`config.mk`:
```
export PLATFORM = asap7
export DESIGN_NAME = player_feedback_driver
export DESIGN_NICKNAME = d
export VERILOG_FILES = /design/src/rtl/player_feedback_driver.sv
export SDC_FILE = /design/constraint.sdc
export NUM_CORES = 1
export LEC_CHECK = 0
export BUFFER_PORTS_ARGS = -buffer_cell BUFx3_ASAP7_75t_R
export CAP_MARGIN = 20
export CELL_PAD_IN_SITES_DETAIL_PLACEMENT = 0
export CELL_PAD_IN_SITES_GLOBAL_PLACEMENT = 1
export CORE_ASPECT_RATIO = 1.25
export CORE_MARGIN = 2
export CORE_UTILIZATION = 50
export CORNER = BC
export CTS_CLUSTER_DIAMETER = 10
export DETAILED_ROUTE_END_ITERATION = 6
export GPL_TIMING_DRIVEN = 1
export PLACE_DENSITY_LB_ADDON = 0.1
export SLEW_MARGIN = 5
export SYNTH_ARGS = -nofsm -noshare
export SYNTH_HDL_FRONTEND = slang
export SYNTH_SLANG_ARGS = --single-unit
```
`constraint.sdc`:
```
# times in ps, capacitances in fF
create_clock -name clk_game -period 265 [get_ports clk_game]
set_input_delay 39.75 -clock clk_game [delete_from_list [all_inputs] [get_ports clk_game]]
set_output_delay 39.75 -clock clk_game [all_outputs]
set_load 5 [all_outputs]
```
`src/rtl/player_feedback_driver.sv`:
```
// Player feedback driver: turns one-cycle game-engine hit/KO pulses into
// per-player LED sequences (flash on hit, blink-then-hold on KO) and a shared
// buzzer tone whose duration depends on the event type.

// One player's LED sequencer: IDLE -> FLASH on a hit, BLINK_ON/BLINK_OFF pairs
// then a latched HOLD on a KO. The LED level and busy flag are registered.
module player_feedback_channel #(
    parameter int CNT_W          = 8,
    parameter int FLASH_CYCLES   = 8,
    parameter int BLINK_HALF     = 4,
    parameter int BLINK_COUNT    = 3,
    parameter bit LED_ACTIVE_LOW = 1'b0
) (
    input  logic clk_game,
    input  logic reset_n,
    input  logic hit,
    input  logic ko,
    output logic led,
    output logic busy
);

    typedef enum logic [2:0] {
        IDLE,
        FLASH,
        BLINK_ON,
        BLINK_OFF,
        HOLD
    } chan_state_t;

    localparam logic LED_ON  = !LED_ACTIVE_LOW;
    localparam logic LED_OFF = LED_ACTIVE_LOW;

    // Counters are loaded with "cycles - 1" so a zero count marks the last
    // cycle of the current phase.
    localparam logic [CNT_W-1:0] FLASH_LAST = CNT_W'(FLASH_CYCLES - 1);
    localparam logic [CNT_W-1:0] HALF_LAST  = CNT_W'(BLINK_HALF - 1);
    localparam logic [CNT_W-1:0] PAIR_LAST  = CNT_W'(BLINK_COUNT - 1);

    chan_state_t      state;
    logic [CNT_W-1:0] phase_cnt;
    logic [CNT_W-1:0] pair_cnt;

    // Sequencer state, phase/pair counters and the registered LED/busy outputs.
    always_ff @(posedge clk_game) begin
        if (!reset_n) begin
            state     <= IDLE;
            phase_cnt <= '0;
            pair_cnt  <= '0;
            led       <= LED_OFF;
            busy      <= 1'b0;
        end else begin
            case (state)
                IDLE, FLASH: begin
                    if (ko) begin
                        state     <= BLINK_ON;
                        phase_cnt <= HALF_LAST;
                        pair_cnt  <= '0;
                        led       <= LED_ON;
                        busy      <= 1'b1;
                    end else if (hit) begin
                        state     <= FLASH;
                        phase_cnt <= FLASH_LAST;
                        led       <= LED_ON;
                        busy      <= 1'b1;
                    end else if (state == FLASH) begin
                        if (phase_cnt == '0) begin
                            state <= IDLE;
                            led   <= LED_OFF;
                            busy  <= 1'b0;
                        end else begin
                            phase_cnt <= phase_cnt - CNT_W'(1);
                        end
                    end
                end
                BLINK_ON: begin
                    if (phase_cnt == '0) begin
                        state     <= BLINK_OFF;
                        phase_cnt <= HALF_LAST;
                        led       <= LED_OFF;
                    end else begin
                        phase_cnt <= phase_cnt - CNT_W'(1);
                    end
                end
                BLINK_OFF: begin
                    if (phase_cnt == '0) begin
                        if (pair_cnt == PAIR_LAST) begin
                            state <= HOLD;
                            led   <= LED_ON;
                            busy  <= 1'b0;
                        end else begin
                            state     <= BLINK_ON;
                            phase_cnt <= HALF_LAST;
                            pair_cnt  <= pair_cnt + CNT_W'(1);
                            led       <= LED_ON;
                        end
                    end else begin
                        phase_cnt <= phase_cnt - CNT_W'(1);
                    end
                end
                HOLD: begin
                    state <= HOLD;
                end
                default: begin
                    state <= IDLE;
                    led   <= LED_OFF;
                    busy  <= 1'b0;
                end
            endcase
        end
    end

endmodule

module player_feedback_driver #(
    parameter int CNT_W        = 8,
    parameter int FLASH_CYCLES = 8,
    parameter int BLINK_HALF   = 4,
    parameter int BLINK_COUNT  = 3,
    parameter int BUZZ_CYCLES  = 16,
    parameter int TONE_HALF    = 2
) (
    input  logic clk_game,
    input  logic reset_n,
    input  logic p1_hit,
    input  logic p2_hit,
    input  logic p1_ko,
    input  logic p2_ko,
    output logic led_p1_n,
    output logic gpio_p2_led,
    output logic gpio_buzzer,
    output logic busy_p1,
    output logic busy_p2
);

    // The KO buzz is four times the hit buzz, so the remaining-time counter
    // needs two extra bits beyond the common counter width.
    localparam int REM_W = CNT_W + 2;
    localparam logic [REM_W-1:0] HIT_LOAD  = REM_W'(BUZZ_CYCLES);
    localparam logic [REM_W-1:0] KO_LOAD   = REM_W'(4 * BUZZ_CYCLES);
    localparam logic [CNT_W-1:0] TONE_LAST = CNT_W'(TONE_HALF - 1);

    logic             any_hit;
    logic             any_ko;
    logic [REM_W-1:0] remaining;
    logic [CNT_W-1:0] tone_cnt;

    assign any_hit = p1_hit | p2_hit;
    assign any_ko  = p1_ko | p2_ko;

    // P1 drives the onboard LED, which is wired active low.
    player_feedback_channel #(
        .CNT_W          (CNT_W),
        .FLASH_CYCLES   (FLASH_CYCLES),
        .BLINK_HALF     (BLINK_HALF),
        .BLINK_COUNT    (BLINK_COUNT),
        .LED_ACTIVE_LOW (1'b1)
    ) u_chan_p1 (
        .clk_game (clk_game),
        .reset_n  (reset_n),
        .hit      (p1_hit),
        .ko       (p1_ko),
        .led      (led_p1_n),
        .busy     (busy_p1)
    );

    // P2 drives an external GPIO LED, active high.
    player_feedback_channel #(
        .CNT_W          (CNT_W),
        .FLASH_CYCLES   (FLASH_CYCLES),
        .BLINK_HALF     (BLINK_HALF),
        .BLINK_COUNT    (BLINK_COUNT),
        .LED_ACTIVE_LOW (1'b0)
    ) u_chan_p2 (
        .clk_game (clk_game),
        .reset_n  (reset_n),
        .hit      (p2_hit),
        .ko       (p2_ko),
        .led      (gpio_p2_led),
        .busy     (busy_p2)
    );

    // Shared buzzer: 'remaining' counts active cycles including the current
    // one; any event reloads it and restarts the tone phase high.
    always_ff @(posedge clk_game) begin
        if (!reset_n) begin
            remaining   <= '0;
            tone_cnt    <= '0;
            gpio_buzzer <= 1'b0;
        end else if (any_ko || any_hit) begin
            remaining   <= any_ko ? KO_LOAD : HIT_LOAD;
            tone_cnt    <= TONE_LAST;
            gpio_buzzer <= 1'b1;
        end else if (remaining > REM_W'(1)) begin
            remaining <= remaining - REM_W'(1);
            if (tone_cnt == '0) begin
                gpio_buzzer <= ~gpio_buzzer;
                tone_cnt    <= TONE_LAST;
            end else begin
                tone_cnt <= tone_cnt - CNT_W'(1);
            end
        end else begin
            remaining   <= '0;
            tone_cnt    <= '0;
            gpio_buzzer <= 1'b0;
        end
    end

endmodule

```
`asap7_excerpts/config.mk`:
```
# From asap7/config.mk (excerpt)
# The design's config.mk overrides what is set with ?=.
export DONT_USE_CELLS          = *x1p*_ASAP7* *xp*_ASAP7*
export DONT_USE_CELLS          += SDF* ICG*
export PLACE_DENSITY ?= 0.60
export MIN_ROUTING_LAYER       ?= M2
export MIN_CLK_ROUTING_LAYER   ?= M4
export MAX_ROUTING_LAYER       ?= M7
```
`asap7_excerpts/tech.lef`:
```
# From asap7/lef/asap7_tech_1x_201209.lef (excerpt)
LAYER M2
  TYPE ROUTING ;
  DIRECTION HORIZONTAL ;
  WIDTH 0.018 ;
  PITCH 0.045 0.036 ;
END M2
LAYER M3
  TYPE ROUTING ;
  DIRECTION VERTICAL ;
  PITCH 0.036 ;
  WIDTH 0.018 ;
END M3
LAYER M4
  TYPE ROUTING ;
  DIRECTION HORIZONTAL ;
  PITCH 0.048 ;
  WIDTH 0.024 ;
END M4
LAYER M5
  TYPE ROUTING ;
  DIRECTION VERTICAL ;
  PITCH 0.048 ;
  WIDTH 0.024 ;
END M5
LAYER M6
  TYPE ROUTING ;
  DIRECTION HORIZONTAL ;
  PITCH 0.064 ;
  WIDTH 0.032 ;
END M6
LAYER M7
  TYPE ROUTING ;
  DIRECTION VERTICAL ;
  PITCH 0.064 ;
  WIDTH 0.032 ;
  TYPE ROUTING ;
  DIRECTION VERTICAL ;
END M7
# From asap7/lef/asap7sc7p5t_28_R_1x_220121a.lef (excerpt)
SITE asap7sc7p5t
  CLASS CORE ;
  SIZE 0.054 BY 0.270 ;
END asap7sc7p5t
```
`asap7_excerpts/setRC.tcl`:
```
# From asap7/setRC.tcl (excerpt)
# Resistance in kohm and capacitance in fF, per um of wire. Final timing uses extracted values instead.
set_layer_rc -layer M2 -resistance 4.62311E-02 -capacitance 1.84542E-01
set_layer_rc -layer M3 -resistance 3.63251E-02 -capacitance 1.53955E-01
set_layer_rc -layer M4 -resistance 2.03083E-02 -capacitance 1.89434E-01
set_layer_rc -layer M5 -resistance 1.93005E-02 -capacitance 1.71593E-01
set_layer_rc -layer M6 -resistance 1.18619E-02 -capacitance 1.76146E-01
set_layer_rc -layer M7 -resistance 1.25311E-02 -capacitance 1.47030E-01
set_wire_rc -signal -resistance 3.23151E-02 -capacitance 1.73323E-01
set_wire_rc -clock -resistance 5.13971E-02 -capacitance 1.44549E-01
```
`asap7_excerpts/cells.lib`:
```
/* An excerpt, not the whole library; the values are those that the flow read. It holds, for a
   selection of cell families, the type with the most instances after synthesis. Some cells of the
   worst setup path after layout are included. Delay tables are given for some arcs of that path,
   cut to the rows and columns near its slews and loads. Where several tables fit an arc's edges,
   the slowest sets its delay; tables that set no delay on this path are left out. The other tables
   are samples, cut to their first index points. All files have the units and conditions of the
   first. Everything else is left out. */
/* asap7/lib/NLDM/asap7sc7p5t_AO_RVT_FF_nldm_211120.lib.gz */
library (asap7sc7p5t_AO_RVT_FF_nldm_211120) {
  delay_model : table_lookup;
  capacitive_load_unit (1,ff);
  leakage_power_unit : "1pW";
  time_unit : "1ps";
  voltage_unit : "1V";
  input_threshold_pct_fall : 50;
  input_threshold_pct_rise : 50;
  nom_temperature : 0;
  nom_voltage : 0.77;
  output_threshold_pct_fall : 50;
  output_threshold_pct_rise : 50;
  slew_lower_threshold_pct_fall : 10;
  slew_lower_threshold_pct_rise : 10;
  slew_upper_threshold_pct_fall : 90;
  slew_upper_threshold_pct_rise : 90;
  operating_conditions (PVT_0P77V_0C) {
    process : 1;
    temperature : 0;
    voltage : 0.77;
  }
  lu_table_template (delay_template_7x7_x1) {
    variable_1 : input_net_transition;
    variable_2 : total_output_net_capacitance;
  }
  cell (AO211x2_ASAP7_75t_R) {
    area : 0.23328;
    pin (Y) {
      direction : output;
      function : "(A1 * A2) + (B) + (C)";
      max_capacitance : 92.16;
      timing () {
        related_pin : "B";
        timing_sense : positive_unate;
        timing_type : combinational;
        when : "(A1 * !A2 * !C)";
        cell_rise (delay_template_7x7_x1) {
          index_1 ("20, 40, 80");
          index_2 ("1.44, 2.88, 5.76");
          values ( \
            "21.8675, 24.4026, 28.7498", \
            "26.898, 29.5232, 33.9031", \
            "33.9506, 36.7238, 41.2305" \
          );
        }
      }
    }
    pin (A1) {
      direction : input;
      capacitance : 0.99904;
      rise_capacitance : 0.983469;
      fall_capacitance : 0.99904;
    }
    pin (A2) {
      direction : input;
      capacitance : 0.946684;
      rise_capacitance : 0.937693;
      fall_capacitance : 0.946684;
    }
    pin (B) {
      direction : input;
      capacitance : 0.903784;
      rise_capacitance : 0.888468;
      fall_capacitance : 0.903784;
    }
    pin (C) {
      direction : input;
      capacitance : 0.944065;
      rise_capacitance : 0.944065;
      fall_capacitance : 0.942056;
    }
  }
  cell (AO21x1_ASAP7_75t_R) {
    area : 0.08748;
    pin (Y) {
      direction : output;
      function : "(A1 * A2) + (B)";
      max_capacitance : 46.08;
      timing () {
        related_pin : "A1";
        timing_sense : positive_unate;
        timing_type : combinational;
        cell_rise (delay_template_7x7_x1) {
          index_1 ("20, 40, 80");
          index_2 ("1.44, 2.88");
          values ( \
            "16.9478, 21.0517", \
            "18.9863, 23.1403", \
            "21.8306, 26.0481" \
          );
        }
      }
    }
    pin (A1) {
      direction : input;
      capacitance : 0.620008;
      rise_capacitance : 0.620008;
      fall_capacitance : 0.611597;
    }
    pin (A2) {
      direction : input;
      capacitance : 0.634173;
      rise_capacitance : 0.634173;
      fall_capacitance : 0.634001;
    }
    pin (B) {
      direction : input;
      capacitance : 0.634463;
      rise_capacitance : 0.626818;
      fall_capacitance : 0.634463;
    }
  }
  cell (AO32x1_ASAP7_75t_R) {
    area : 0.11664;
    pin (Y) {
      direction : output;
      function : "(A1 * A2 * A3) + (B1 * B2)";
      max_capacitance : 46.08;
      timing () {
        related_pin : "A3";
        timing_sense : positive_unate;
        timing_type : combinational;
        when : "(A1 * A2 * !B1 * !B2)";
        cell_rise (delay_template_7x7_x1) {
          index_1 ("5, 10");
          index_2 ("0.72, 1.44, 2.88");
          values ( \
            "17.1115, 19.6371, 23.9981", \
            "17.8374, 20.3667, 24.7343" \
          );
        }
      }
      timing () {
        related_pin : "B1";
        timing_sense : positive_unate;
        timing_type : combinational;
        when : "(A1 * A2 * !A3 * B2)";
        cell_rise (delay_template_7x7_x1) {
          index_1 ("20, 40, 80");
          index_2 ("2.88, 5.76, 11.52");
          values ( \
            "28.403, 36.5695, 51.9224", \
            "32.6875, 40.9668, 56.3739", \
            "38.3202, 46.7112, 62.3064" \
          );
        }
      }
    }
    pin (A1) {
      direction : input;
      capacitance : 0.555933;
      rise_capacitance : 0.551033;
      fall_capacitance : 0.555933;
    }
    pin (A2) {
      direction : input;
      capacitance : 0.469737;
      rise_capacitance : 0.469737;
      fall_capacitance : 0.466388;
    }
    pin (A3) {
      direction : input;
      capacitance : 0.517448;
      rise_capacitance : 0.517448;
      fall_capacitance : 0.513832;
    }
    pin (B1) {
      direction : input;
      capacitance : 0.485909;
      rise_capacitance : 0.485159;
      fall_capacitance : 0.485909;
    }
    pin (B2) {
      direction : input;
      capacitance : 0.443089;
      rise_capacitance : 0.443089;
      fall_capacitance : 0.437955;
    }
  }
}
/* asap7/lib/NLDM/asap7sc7p5t_INVBUF_RVT_FF_nldm_220122.lib.gz */
library (asap7sc7p5t_INVBUF_RVT_FF_nldm_211120) {
  cell (INVx1_ASAP7_75t_R) {
    area : 0.04374;
    leakage_power () {
      value : 32.6162;
    }
    pin (Y) {
      direction : output;
      function : "!A";
      max_capacitance : 46.08;
    }
    pin (A) {
      direction : input;
      capacitance : 0.683716;
      rise_capacitance : 0.683678;
      fall_capacitance : 0.683716;
    }
  }
}
/* asap7/lib/NLDM/asap7sc7p5t_SIMPLE_RVT_FF_nldm_211120.lib.gz */
library (asap7sc7p5t_SIMPLE_RVT_FF_nldm_250407) {
  lu_table_template (delay_template_7x7) {
    variable_1 : input_net_transition;
    variable_2 : total_output_net_capacitance;
  }
  cell (AND2x2_ASAP7_75t_R) {
    area : 0.08748;
    cell_leakage_power : 91.3895;
    leakage_power () {
      value : 91.3895;
    }
    pin (Y) {
      direction : output;
      function : "(A * B)";
      max_capacitance : 92.16;
    }
    pin (A) {
      direction : input;
      capacitance : 0.565527;
      rise_capacitance : 0.565527;
      fall_capacitance : 0.554236;
    }
    pin (B) {
      direction : input;
      capacitance : 0.577011;
      rise_capacitance : 0.576139;
      fall_capacitance : 0.577011;
    }
  }
  cell (AND3x1_ASAP7_75t_R) {
    area : 0.08748;
    pin (Y) {
      direction : output;
      function : "(A * B * C)";
      max_capacitance : 46.08;
      timing () {
        related_pin : "B";
        timing_sense : positive_unate;
        timing_type : combinational;
        cell_rise (delay_template_7x7) {
          index_1 ("20, 40");
          index_2 ("5.76, 11.52");
          values ( \
            "34.652, 49.9277", \
            "37.6974, 53.023" \
          );
        }
      }
    }
    pin (A) {
      direction : input;
      capacitance : 0.653322;
      rise_capacitance : 0.652422;
      fall_capacitance : 0.653322;
    }
    pin (B) {
      direction : input;
      capacitance : 0.612447;
      rise_capacitance : 0.612447;
      fall_capacitance : 0.601276;
    }
    pin (C) {
      direction : input;
      capacitance : 0.645417;
      rise_capacitance : 0.645417;
      fall_capacitance : 0.633478;
    }
  }
  cell (NAND2x1_ASAP7_75t_R) {
    area : 0.08748;
    cell_leakage_power : 73.0228;
    leakage_power () {
      value : 73.0228;
    }
    pin (Y) {
      direction : output;
      function : "(!A) + (!B)";
      max_capacitance : 46.08;
    }
    pin (A) {
      direction : input;
      capacitance : 1.07898;
      rise_capacitance : 1.07898;
      fall_capacitance : 1.04531;
    }
    pin (B) {
      direction : input;
      capacitance : 1.08055;
      rise_capacitance : 1.07894;
      fall_capacitance : 1.08055;
    }
  }
}
/* asap7/lib/NLDM/asap7sc7p5t_SEQ_RVT_FF_nldm_220123.lib */
library (asap7sc7p5t_SEQ_RVT_FF_nldm_220123) {
  lu_table_template (delay_template_7x7) {
    variable_1 : input_net_transition;
    variable_2 : total_output_net_capacitance;
  }
  power_lut_template (passive_power_template_7x1) {
    variable_1 : input_transition_time;
  }
  cell (DFFHQNx1_ASAP7_75t_R) {
    area : 0.2916;
    leakage_power () {
      value : 150.698;
    }
    pin (QN) {
      direction : output;
      function : "IQN";
      max_capacitance : 46.08;
      timing () {
        related_pin : "CLK";
        timing_sense : non_unate;
        timing_type : rising_edge;
        cell_rise (delay_template_7x7) {
          index_1 ("5, 10, 20");
          index_2 ("1.44, 2.88, 5.76");
          values ( \
            "37.0862, 42.5329, 51.6495", \
            "38.6193, 44.0722, 53.2093", \
            "41.225, 46.6707, 55.7888" \
          );
        }
      }
    }
    pin (CLK) {
      direction : input;
      capacitance : 0.52201;
      rise_capacitance : 0.517449;
      fall_capacitance : 0.52201;
      internal_power () {
        when : "(!D * !QN)";
        fall_power (passive_power_template_7x1) {
          index_1 ("5, 10, 20");
          values ( \
            "0.729938, 0.724046, 0.718802" \
          );
        }
      }
    }
    pin (D) {
      direction : input;
      capacitance : 0.62135;
      rise_capacitance : 0.62135;
      fall_capacitance : 0.619256;
    }
    ff (IQN,IQNN) {
      clocked_on : "CLK";
      next_state : "!D";
    }
  }
}
```
# The excerpt's cells in the synthesized netlist

Instances and area:

| cell                          | count | area (um^2) |
|---|---|---|
| DFFHQNx1                      | 61    | 17.788 |
| INVx1                         | 43    | 1.881 |
| AND2x2                        | 27    | 2.362 |
| NAND2x1                       | 24    | 2.100 |
| AND3x1                        | 22    | 1.925 |
| AO32x1                        | 21    | 2.449 |
| AO21x1                        | 21    | 1.837 |
| AO211x2                       | 5     | 1.166 |
| types not in the excerpt (38) | 179   | 21.214 |
| all cells                     | 403   | 52.721 |

# Worst setup path after layout, arc by arc

Loads are pin plus wire capacitance. Wire resistance can move a delay away from a plain table lookup.

Path kind: reg-to-reg
Launch clock arrival: 45.8 ps

Arc by arc:

| cell     | arc     | edge in and out | wire delay to the input (ps) | slew at the input (ps) | output load (fF) | cell delay (ps) | output arrival (ps) |
|---|---|---|---|---|---|---|---|
| DFFHQNx1 | CLK->QN | rise->rise      | 0.0                          | 15.6                   | 3.41             | 47.1            | 92.8 |
| AND3x1   | B->Y    | rise->rise      | 0.4                          | 29.5                   | 9.93             | 46.6            | 139.8 |
| AO21x1   | A1->Y   | rise->rise      | 0.8                          | 65.3                   | 2.79             | 24.6            | 165.2 |
| AO32x1   | B1->Y   | rise->rise      | 0.2                          | 20.8                   | 7.92             | 41.9            | 207.3 |
| AO211x2  | B->Y    | rise->rise      | 1.4                          | 53.4                   | 0.59             | 27.7            | 236.4 |
| AO32x1   | A3->Y   | rise->rise      | 0.0                          | 7.4                    | 0.74             | 17.5            | 253.9 |

Arrival time: 254.0 ps
Required time: 303.2 ps
Slack: 49.2 ps

==> results.sh <==
export IMPL_synth_yosys_warnings=1
export IMPL_via_per_inst=7.368
export IMPL_grt_max_degree=39
export IMPL_cts_root_buf="BUFx4"
export IMPL_rsz0062_at_grt="false"
export IMPL_cts_setup_buffers=0
export IMPL_ys_ff_latch=61
export IMPL_hold_depth=3
export IMPL_synthCells=403
export IMPL_drt_first_pass_iters=4
export IMPL_drt_wl_total_um=932
export IMPL_numCtsBuffers=9
export IMPL_rows=41
export IMPL_portBuffers=10
export IMPL_r2r_cells=5
export IMPL_clock_path_buffers=2
export IMPL_startpoint_type="flip-flop"
export IMPL_slew_violations=0
export IMPL_overflow=0
export IMPL_syn2layout_area_growth_pct=8.159
export IMPL_hpwlAfterDp_um=661.6
export IMPL_die_h_um=15.48
export IMPL_ys_async_sr_fraction=0
export IMPL_power_density_nw_per_um2=16370
export IMPL_hold_viol=0
export IMPL_combPwrFrac=0.243
export IMPL_whs_endpoint="u_chan_p2.state[0]"
export IMPL_peakVddDrop_v=0.004527
export IMPL_finalClockSkew_ps=2.368
export IMPL_tightest_slew_ps=81.77
export IMPL_h_tree_depth=3
export IMPL_stdcell_count=500
export IMPL_gp_congestion=0.5632
export IMPL_finalSetupViolCount=0
export IMPL_hold_start="p2_ko"
export IMPL_synth_cell_area_um2=52.72
export IMPL_p_sw_mw=0.2714
export IMPL_critical_path_max_fanout=11
export IMPL_postCtsResizedCells=0
export IMPL_critPathCaptureType="flip-flop"
export IMPL_nets=419
export IMPL_ys_types=46
export IMPL_drt_initial_drc_count=145
export IMPL_ioPinCount=11
export IMPL_r2r_slack_ps=49
export IMPL_timing_final_crit_share=0.8142
export IMPL_yosys_area_share_simple=0.2680
export IMPL_p_leak_nw=34.52
export IMPL_drc=0
export IMPL_track_usage=0.05625
export IMPL_cts_sinks=61
export IMPL_n_antenna_cell=0
export IMPL_post_place_cells=484
export IMPL_synthAdderAreaFrac=0
export IMPL_clk_pin_slew_ps=16
export IMPL_synth_compound_area_frac=0.3009
export IMPL_clk_latency_ps=46
export IMPL_grt_pass1_wl_mm=1.557
export IMPL_fp_dieW_um=13.18
export IMPL_start_util=0.5219
export IMPL_cp_arrival_ps=254
export IMPL_syn_num_nets=409
export IMPL_r2r_start="u_chan_p1.phase_cnt[1]"
export IMPL_grt_pass1_vias=3389
export IMPL_max_slew_margin_rel=0.7445
export IMPL_swShare=0.2907
export IMPL_drive_gt1_frac=0.3158
export IMPL_seq_power_share=0.418
export IMPL_synthFlopType="DFFHQNx1"
export IMPL_outcome="complete, no violations"
export IMPL_synthXorXnorAreaFrac=0.02738
export IMPL_cts_tree="done"
export IMPL_hold_class="input port to flip-flop"
export IMPL_cp_required_ps=303
export IMPL_fp_dieArea_um2=204.1
export IMPL_fin_setup_tns_ps=0
export IMPL_hold_buffers=0
export IMPL_avgSynthCellArea_um2=0.1308
export IMPL_min_period_ps=215.8
export IMPL_maxCapViolations=0
export IMPL_wl_per_cell_um=1.864
export IMPL_p_clk_frac=0.339
export IMPL_via_count=3684
export IMPL_ys_seq_area_frac=0.3374
export IMPL_final_antenna_net_count=0
export IMPL_r2r_end="u_chan_p1.phase_cnt[6]"
export IMPL_critPathKind="flip-flop to flip-flop"
export IMPL_p_int_mw=0.6619
export IMPL_core_um2=101.0
export IMPL_synth_comb_area_leader="compound AO/OA/AOI/OAI gates"
export IMPL_clock_fmax_mhz=4634
-- critical path: stages (launching register included) --
cell and delay [ps]:
DFFHQNx1 47, AND3x1 47, AO21x1 25, AO32x1 42, AO211x2 28, AO32x1 18
-- cell type report --
type,instances,area (um2)
inverters,43,1.881
clock inverters,1,0.07290
repair buffers,17,1.487
flip-flops and latches,61,17.79
clock buffers,15,1.968
fillers,541,44.00
multi-input cells,281,31.43
well taps,82,2.391
-- logic make-up (layout without fill, tap and decap cells) --
logic type,Yosys count,in the layout
simple gates,145,145
compound gates,127,127
flops,61,61
buf+inv,61,76
xor+xnor,9,9
-- flip-flops by register name (all words and copies together), names as in the netlist, 3 cells and up --
signal / count
tone_cnt: 8
u_chan_p1.pair_cnt: 8
u_chan_p2.phase_cnt: 8
remaining: 10
u_chan_p2.state: 3
u_chan_p1.state: 3
u_chan_p2.pair_cnt: 8
u_chan_p1.phase_cnt: 8
-- through the flow --
stage	utilization	hold slack, ps	instance area, um2	power [mW]	worst slack [ps]
floorplan	-	35.45	52.72	0.6066	64.02
global placement	0.5442	37.13	54.98	0.6268	49.40
detailed placement	0.5442	37.01	54.98	0.6273	48.38
CTS	0.5644	22.38	57.02	0.9377	51.87
global route	0.5644	22.89	57.02	0.9597	42.37
finish	0.5644	24.37	57.02	0.9333	49.23
-- routing by layer --
| metal | vias up | wire [um] | global-route usage | share of wire |
|---|---|---|---|---|
| M4 | 17 | 58 | 0.01485 | 0.062 |
| M7 | - | 0 | 0 | 0 |
| M6 | 0 | 0 | 0 | 0 |
| M3 | 136 | 470 | 0.1123 | 0.50 |
| M2 | 2031 | 378 | 0.1234 | 0.41 |
| M5 | 0 | 24 | 0.02312 | 0.026 |
| M1 | 1500 | - | - | - |
-- power by group through the flow --
stage               sequential, mW  clock [mW]  combinational (mW)
detailed placement           0.402           0               0.225
finish                       0.390       0.317               0.227
global route                 0.391       0.332               0.237
floorplan                    0.398           0               0.208
CTS                          0.390       0.322               0.226
global placement             0.402           0               0.225
-- worst max-delay path by stage --
stage | from | to | cells past startpoint
global route | u_chan_p1.phase_cnt[0] | u_chan_p1.phase_cnt[4] | 5
global placement | u_chan_p1.phase_cnt[1] | u_chan_p1.phase_cnt[5] | 5
CTS | u_chan_p1.phase_cnt[1] | u_chan_p1.phase_cnt[4] | 5
detailed placement | u_chan_p1.phase_cnt[1] | u_chan_p1.phase_cnt[6] | 5
floorplan | u_chan_p1.pair_cnt[0] | u_chan_p1.pair_cnt[4] | 6
finish | u_chan_p1.phase_cnt[1] | u_chan_p1.phase_cnt[6] | 5
-- synth_stat cells, types with 5 or more instances --
master	instances	area, um2
AO21x1	21	1.837
AND3x1	22	1.925
AOI21x1	15	1.750
OAI21x1	6	0.6998
OR2x2	7	0.6124
OA21x2	19	1.939
AO32x1	21	2.449
INVx1	43	1.881
NAND2x1	24	2.100
DFFHQNx1	61	17.79
XNOR2x2	9	1.443
AND4x1	15	1.531
AO211x2	5	1.166
NOR2x1	18	1.575
OR3x1	10	0.8748
AND2x2	27	2.362
BUFx2	10	0.7290
AOI211x1	6	1.050
AO221x1	7	1.021
OA211x2	14	1.633
-- cells in the final DEF (no fill, tap or decap), drive strengths merged, types with 8 or more instances in the layout --
cell and count:
AND2 27, AND3 23, AND4 18, AO21 21
AO221 8, AO32 22, AOI21 15, BUF 32
DFFHQN 61, INV 44, NAND2 25, NOR2 20
OA21 19, OA211 14, OR3 11, XNOR2 9
Power figures use the tool's default switching activity.
